==> src/rtl/ds_feed_ctrl_if.sv <==
// Purpose : sample stream into the DeltaSigma feed sequencer and the held sample out of it.
// Latency : none; signal bundle only.
// Backpressure: in_valid/in_ready handshake on the input side; the modulator side never stalls.
// Ports   : in_data/in_valid (source->ctrl), in_ready (ctrl->source),
//           mod_data/mod_tick/mod_clr (ctrl->modulator).
interface ds_feed_ctrl_if #(
    parameter int DATA_W = 14
);
    logic [DATA_W-1:0] in_data;
    logic              in_valid;
    logic              in_ready;
    logic [DATA_W-1:0] mod_data;
    logic              mod_tick;
    logic              mod_clr;

    // master: the interpolator/testbench side driving samples in
    modport master (
        output in_data, in_valid,
        input  in_ready, mod_data, mod_tick, mod_clr
    );

    // slave: the sequencer itself
    modport slave (
        input  in_data, in_valid,
        output in_ready, mod_data, mod_tick, mod_clr
    );
endinterface

==> src/rtl/ds_feed_ctrl.sv <==
// Purpose : buffers samples and holds each on mod_data for OSR clocks; keeps modulator cleared until primed.
// Latency : first sample on mod_data 1 clk after RUN entry, then one new sample every OSR clks.
// Backpressure: in_ready drops when the FIFO is full or enable is low; an empty pop mutes and flags underflow.
// Ports   : clk, reset (async, active-high), enable, clear_flags,
//           bus (slave: in_data/in_valid/in_ready, mod_data/mod_tick/mod_clr),
//           fifo_level (occupancy), underflow (sticky).
module ds_feed_ctrl #(
    parameter int DATA_W     = 14,
    parameter int OSR        = 16,
    parameter int FIFO_DEPTH = 4,
    parameter int PRIME_LVL  = 2,
    localparam int LVL_W     = $clog2(FIFO_DEPTH) + 1
) (
    input  logic              clk,
    input  logic              reset,
    input  logic              enable,
    input  logic              clear_flags,
    ds_feed_ctrl_if.slave     bus,
    output logic [LVL_W-1:0]  fifo_level,
    output logic              underflow
);
    localparam int PTR_W = $clog2(FIFO_DEPTH);
    localparam int CNT_W = $clog2(OSR);

    typedef enum logic [1:0] {S_IDLE, S_PRIME, S_RUN} state_t;

    state_t             state_q, state_d;
    logic [PTR_W-1:0]   wr_ptr_q, rd_ptr_q;
    logic [LVL_W-1:0]   level_q;
    logic [CNT_W-1:0]   osr_cnt_q;
    logic [DATA_W-1:0]  mod_data_q;
    logic               mod_tick_q;
    logic               underflow_q;
    logic [DATA_W-1:0]  mem [FIFO_DEPTH];

    logic full, empty, in_ready, push, pop, flush, mod_clr;

    assign full     = (level_q == LVL_W'(FIFO_DEPTH));
    assign empty    = (level_q == '0);
    // Gating with reset keeps in_ready low while reset is held, even if enable is already up.
    assign in_ready = enable & ~full & ~reset;
    assign push     = bus.in_valid & in_ready;

    // ---------------- FSM: state register ----------------
    always_ff @(posedge clk or posedge reset) begin
        if (reset) state_q <= S_IDLE;
        else       state_q <= state_d;
    end

    // ---------------- FSM: next state ----------------
    always_comb begin
        state_d = state_q;
        case (state_q)
            S_IDLE:  if (enable) state_d = S_PRIME;
            S_PRIME: begin
                if (!enable)                             state_d = S_IDLE;
                else if (level_q >= LVL_W'(PRIME_LVL))   state_d = S_RUN;
            end
            S_RUN:   if (!enable) state_d = S_IDLE;
            default: state_d = S_IDLE;
        endcase
    end

    // ---------------- FSM: outputs ----------------
    always_comb begin
        mod_clr = (state_q != S_RUN);
        pop     = (state_q == S_RUN) && enable && (osr_cnt_q == '0);
        // enable low always means IDLE next clk, so the datapath is flushed on the same edge.
        flush   = ~enable;
    end

    // ---------------- FIFO storage (no reset needed; guarded by level) ----------------
    always_ff @(posedge clk) begin
        if (push) mem[wr_ptr_q] <= bus.in_data;
    end

    // ---------------- datapath ----------------
    always_ff @(posedge clk or posedge reset) begin
        if (reset) begin
            wr_ptr_q   <= '0;
            rd_ptr_q   <= '0;
            level_q    <= '0;
            osr_cnt_q  <= '0;
            mod_data_q <= '0;
            mod_tick_q <= 1'b0;
        end else if (flush) begin
            wr_ptr_q   <= '0;
            rd_ptr_q   <= '0;
            level_q    <= '0;
            osr_cnt_q  <= '0;
            mod_data_q <= '0;
            mod_tick_q <= 1'b0;
        end else begin
            if (push)          wr_ptr_q <= wr_ptr_q + PTR_W'(1);
            if (pop && !empty) rd_ptr_q <= rd_ptr_q + PTR_W'(1);

            case ({push, pop && !empty})
                2'b10:   level_q <= level_q + LVL_W'(1);
                2'b01:   level_q <= level_q - LVL_W'(1);
                default: level_q <= level_q;
            endcase

            if (state_q == S_RUN)
                osr_cnt_q <= (osr_cnt_q == CNT_W'(OSR - 1)) ? '0 : osr_cnt_q + CNT_W'(1);
            else
                osr_cnt_q <= '0;

            mod_tick_q <= pop;
            // An empty pop mutes the modulator rather than repeating stale data.
            if (pop) mod_data_q <= empty ? '0 : mem[rd_ptr_q];
        end
    end

    // Sticky underflow survives flushes; a new empty pop beats a simultaneous clear.
    always_ff @(posedge clk or posedge reset) begin
        if (reset)               underflow_q <= 1'b0;
        else if (pop && empty)   underflow_q <= 1'b1;
        else if (clear_flags)    underflow_q <= 1'b0;
    end

    assign bus.in_ready = in_ready;
    assign bus.mod_data = mod_data_q;
    assign bus.mod_tick = mod_tick_q;
    assign bus.mod_clr  = mod_clr;
    assign fifo_level   = level_q;
    assign underflow    = underflow_q;
endmodule
==> src/flat_wrapper.sv <==
// flat-port wrapper written by rule: the top's interface ports become plain ports
module ds_feed_ctrl_flat 
#(
    parameter int DATA_W     = 14,
    parameter int OSR        = 16,
    parameter int FIFO_DEPTH = 4,
    parameter int PRIME_LVL  = 2,
    localparam int LVL_W     = $clog2(FIFO_DEPTH) + 1
)
  (clk, reset, enable, clear_flags, fifo_level, underflow, bus_in_data, bus_in_valid, bus_in_ready, bus_mod_data, bus_mod_tick, bus_mod_clr);
  ds_feed_ctrl_if #(.DATA_W(DATA_W)) bus_i ();
  input  logic clk;
  input  logic reset;
  input  logic enable;
  input  logic clear_flags;
  output logic [LVL_W-1:0] fifo_level;
  output logic underflow;
  input wire logic [$bits(bus_i.in_data)-1:0] bus_in_data;
  input wire logic [$bits(bus_i.in_valid)-1:0] bus_in_valid;
  output wire logic [$bits(bus_i.in_ready)-1:0] bus_in_ready;
  output wire logic [$bits(bus_i.mod_data)-1:0] bus_mod_data;
  output wire logic [$bits(bus_i.mod_tick)-1:0] bus_mod_tick;
  output wire logic [$bits(bus_i.mod_clr)-1:0] bus_mod_clr;
  assign bus_i.in_data = bus_in_data;
  assign bus_i.in_valid = bus_in_valid;
  assign bus_in_ready = bus_i.in_ready;
  assign bus_mod_data = bus_i.mod_data;
  assign bus_mod_tick = bus_i.mod_tick;
  assign bus_mod_clr = bus_i.mod_clr;
  ds_feed_ctrl #(.DATA_W(DATA_W), .OSR(OSR), .FIFO_DEPTH(FIFO_DEPTH), .PRIME_LVL(PRIME_LVL)) u_core (.clk(clk), .reset(reset), .enable(enable), .clear_flags(clear_flags), .bus(bus_i), .fifo_level(fifo_level), .underflow(underflow));
endmodule
==> config.mk <==
export PLATFORM = asap7
export DESIGN_NAME = ds_feed_ctrl_flat
export DESIGN_NICKNAME = d
export VERILOG_FILES = /design/src/rtl/ds_feed_ctrl_if.sv /design/src/rtl/ds_feed_ctrl.sv /design/src/flat_wrapper.sv
export SDC_FILE = /design/constraint.sdc
export NUM_CORES = 1
export LEC_CHECK = 0
export BUFFER_PORTS_ARGS = -buffer_cell BUFx2_ASAP7_75t_R
export CELL_PAD_IN_SITES_DETAIL_PLACEMENT = 1
export CELL_PAD_IN_SITES_GLOBAL_PLACEMENT = 2
export CORE_MARGIN = 2
export CORE_UTILIZATION = 43
export CORNER = WC
export CTS_CLUSTER_DIAMETER = 10
export CTS_CLUSTER_SIZE = 28
export DETAILED_ROUTE_END_ITERATION = 10
export GPL_TIMING_DRIVEN = 0
export HOLD_SLACK_MARGIN = 15.0
export MAX_ROUTING_LAYER = M5
export PLACE_DENSITY = 0.95
export SETUP_SLACK_MARGIN = 30.0
export SLEW_MARGIN = 20
export SYNTH_ARGS = -nofsm -noshare
export SYNTH_HDL_FRONTEND = slang
export SYNTH_SLANG_ARGS = --single-unit
==> constraint.sdc <==
# times in ps, capacitances in fF
create_clock -name clk -period 1194 [get_ports clk]
set_input_delay 119.4 -clock clk [delete_from_list [all_inputs] [get_ports clk]]
set_output_delay 119.4 -clock clk [all_outputs]
set_load 3 [all_outputs]
==> flow_summary.json <==
{
  "grt_pass1_vias": 3788,
  "hold_buffers": 0,
  "detailed_place_hpwl_um": 873,
  "hold_viol": 0,
  "grt_remaining_overflow": 0,
  "core.rowCount": 42,
  "crit_start": "u_core.fifo_level[0]$_DFFE_PP0P_",
  "crit_path_top_delay_cell": "DFFASRHQNx1",
  "drt_wl_total_mm": 1.18,
  "mappedNetlistArea_sq_um": 58.1,
  "p_leak_nw": 849,
  "area_delta_synth_final_pct": 15.5,
  "grt_start_max_net_pins": 16,
  "crit_path_cell_trace": "AND2x4 -> AO211x2 -> INVx4 -> BUFx2",
  "synth.distinct_cells": 35,
  "irDropWorstVdd_v": 0.000908,
  "setup.worst_path.class": "flop to output port",
  "die_w_um": 15.6,
  "critical_path.n_buffers_inverters": 2,
  "slew_headroom_pct": 64.4,
  "post_route_cells_drive_above_1_share_pct": 38.2,
  "die_y_um": 15.6,
  "critPathArrivalTime_ps": 386,
  "run_status": "complete, no violations",
  "clock_tree.buffer_depth": 2,
  "post_cts_resize_count": 0,
  "cts.sink_count": 85,
  "dr_wl_m3_um": 556,
  "antenna_cells_inserted": 0,
  "detail_route.wl_per_cell_um": 2.00,
  "wl_m4_um": 81,
  "cp.required_ps": 1075,
  "crit_fanout": 7,
  "cpLargestDelayFamily": "flip-flops",
  "final.setup_skew_ps": 6.53,
  "ys_seq_area_share_pct": 47.0,
  "sequentialPowerShare_pct": 49.2,
  "synth_ff_type": "DFFHQNx1",
  "power.share.switching_pct": 24.5,
  "cts.clk_slew.worst_paths_ps": 36,
  "cts_tree": "done",
  "p_switching_mw": 0.0357,
  "synth_seq_cells": 85,
  "via_count": 3821,
  "final_period_minus_worst_setup_slack_ps": 506,
  "r2r_endpoint": "u_core.mem[2][13]$_DFFE_PP_",
  "fin_setup_tns_ps": 0,
  "clkLatencyLatePin_ps": 94,
  "critPathCaptureType": "output port",
  "power_density_nw_per_um2": 2170,
  "finalMaxSlewViolations": 0,
  "number_of_warnings_printed_during_yosys_synthesis": 1,
  "ant_nets": 0,
  "max_clock_freq_mhz": 1980,
  "clock_power_share_pct": 35.3,
  "fraction_of_synthesis_flops_using_an_asynchronous_set_or_reset_pin_pct": 34.1,
  "clock-root-buffer": "BUFx4",
  "finish.instance_area_sq_um": 67.1,
  "post_drt_via_cell_ratio": 6.51,
  "max-cap-violations": 0,
  "postSynthAreaPerCell_sq_um": 0.138,
  "floorplan.initialDensity_pct": 44.3,
  "unrepaired_setup_endpoints_after_global_routing": "no",
  "worst_path_largest_cell_delay_ps": 132,
  "gr-usage-all-layers_pct": 7.85,
  "syn_inst": 420,
  "drtPass1Iterations": 3,
  "worstMarginPinSlew_ps": 114,
  "core-area_sq_um": 131,
  "ioPinCount": 40,
  "worst_hold_path_type": "input pin to asynchronous set/reset pin",
  "nets_finish": 517,
  "power_report.internal_total_mw": 0.109,
  "detail_route.iter0.violations": 46,
  "r2r.worst_path.cells": 7,
  "power.total_mw": 0.146,
  "final.period_utilization_pct": 42.3,
  "pwr-share-comb_pct": 15.4,
  "multi_input_area_sq_um": 24.8,
  "die_outline_area_sq_um": 244,
  "finalWeightedCongestion": 0.582,
  "wire_length_of_the_first_global_routing_pass_mm": 1.90,
  "htreeDepth": 3,
  "worstSetupEndpoint": "bus_in_ready",
  "postCtsSetupRepairBufs": 0,
  "final_setup_violating_endpoints": 0,
  "placed_area_sq_um": 64.8,
  "drt-m2-wl_um": 503,
  "setup.worst_path.start_class": "flop",
  "fillers": 899,
  "ff_latch_area_sq_um": 27.3,
  "remaining_drc_errors": 0,
  "rr_startpoint": "u_core.fifo_level[0]$_DFFE_PP0P_",
  "cts_buffers": 9,
  "worst-r2r-setup-slack_ps": 730,
  "final_common_cell": "BUFx2",
  "place.port_buffers": 38,
  "layout.cells.most_common_list": "66 x BUFx2, 61 x NAND2x1, 56 x DFFHQNx1",
  "critical_path_depth": 4
}
-- cells by family after synthesis --
| logic type | count (synthesis) | synth area share [%] |
|---|---|---|
| flops | 85 | 47.0 |
| buf+inv | 86 | 10.3 |
| other cells | 1 | 0.0753 |
| xor+xnor | 3 | 0.828 |
| compound gates | 126 | 23.0 |
| simple gates | 119 | 18.8 |
-- area by class of cell --
class                      count  share of cell area, %
buffer                        41                   5.84
clock buffer                  15                   3.41
clock inverter                 1                  0.109
inverter                      45                   3.08
multi-input combinational    248                   36.9
sequential                    85                   40.7
tap                           84                   3.65
tie                           29                   1.89
timing repair buffer          39                   4.43
-- layer usage --
layer	GRT usage (%)	part of all wire, %
M7	-	0
M6	-	0
M5	1.81	3.0
M4	1.93	6.9
M3	11.8	47
M2	13.8	43
-- cell usage after synthesis, types with 2 or more instances --
library cell	n	area, sq um
INVx1	42	1.84
OA211x2	15	1.75
BUFx12f	2	0.525
OAI21x1	17	1.98
OR3x1	3	0.262
OR4x1	6	0.612
AND2x2	4	0.350
AO21x2	6	0.612
AND4x1	2	0.204
NOR2x1	17	1.49
OA21x2	46	4.69
AND3x1	7	0.612
BUFx6f	5	0.729
OR2x2	14	1.22
BUFx2	27	1.97
NAND2x1	61	5.34
BUFx3	4	0.350
AO21x1	24	2.10
BUFx4f	3	0.350
AOI21x1	2	0.233
XOR2x2	2	0.321
DFFASRHQNx1	29	11.0
DFFHQNx1	56	16.3
AO32x1	15	1.75
-- state kept, by name (all words and copies together), names as in the netlist --
signal / count
u_core.wr_ptr_q: 2
u_core.mem: 56
u_core.bus.mod_tick: 1
u_core.fifo_level: 3
u_core.state_q: 2
u_core.underflow: 1
u_core.rd_ptr_q: 2
u_core.osr_cnt_q: 4
u_core.bus.mod_data: 14
-- power groups by stage --
stage	combinational (mW)	sequential, mW	clock, mW
after floorplan	0.0189	0.0734	0
after global placement	0.0219	0.0738	0
after detailed placement	0.0224	0.0739	0
after CTS	0.0225	0.0718	0.0523
after global routing	0.0238	0.0722	0.0541
final	0.0225	0.0718	0.0515
-- per-stage QoR --
step                worst slack, ps  util (%)  hold WS, ps  instances
floorplan                       754         -         91.2        448
global placement                722      49.3         92.8        570
detailed placement              722      49.4         95.2        571
CTS                             685      51.2         50.9        587
global route                    676      51.2         49.9        587
finish                          688      51.2         51.8        587
-- worst min-delay path by stage --
| stage | end | depth (start not counted) |
|---|---|---|
| after floorplan | u_core.state_q[0]$_DFFE_PP0P_ | 1 |
| after global placement | u_core.state_q[0]$_DFFE_PP0P_ | 1 |
| after detailed placement | u_core.state_q[0]$_DFFE_PP0P_ | 1 |
| after CTS | u_core.fifo_level[2]$_DFFE_PP0P_ | 2 |
| after global routing | u_core.fifo_level[1]$_DFFE_PP0P_ | 2 |
| final | u_core.fifo_level[2]$_DFFE_PP0P_ | 2 |
No activity file was read; power rests on OpenSTA's default activity.
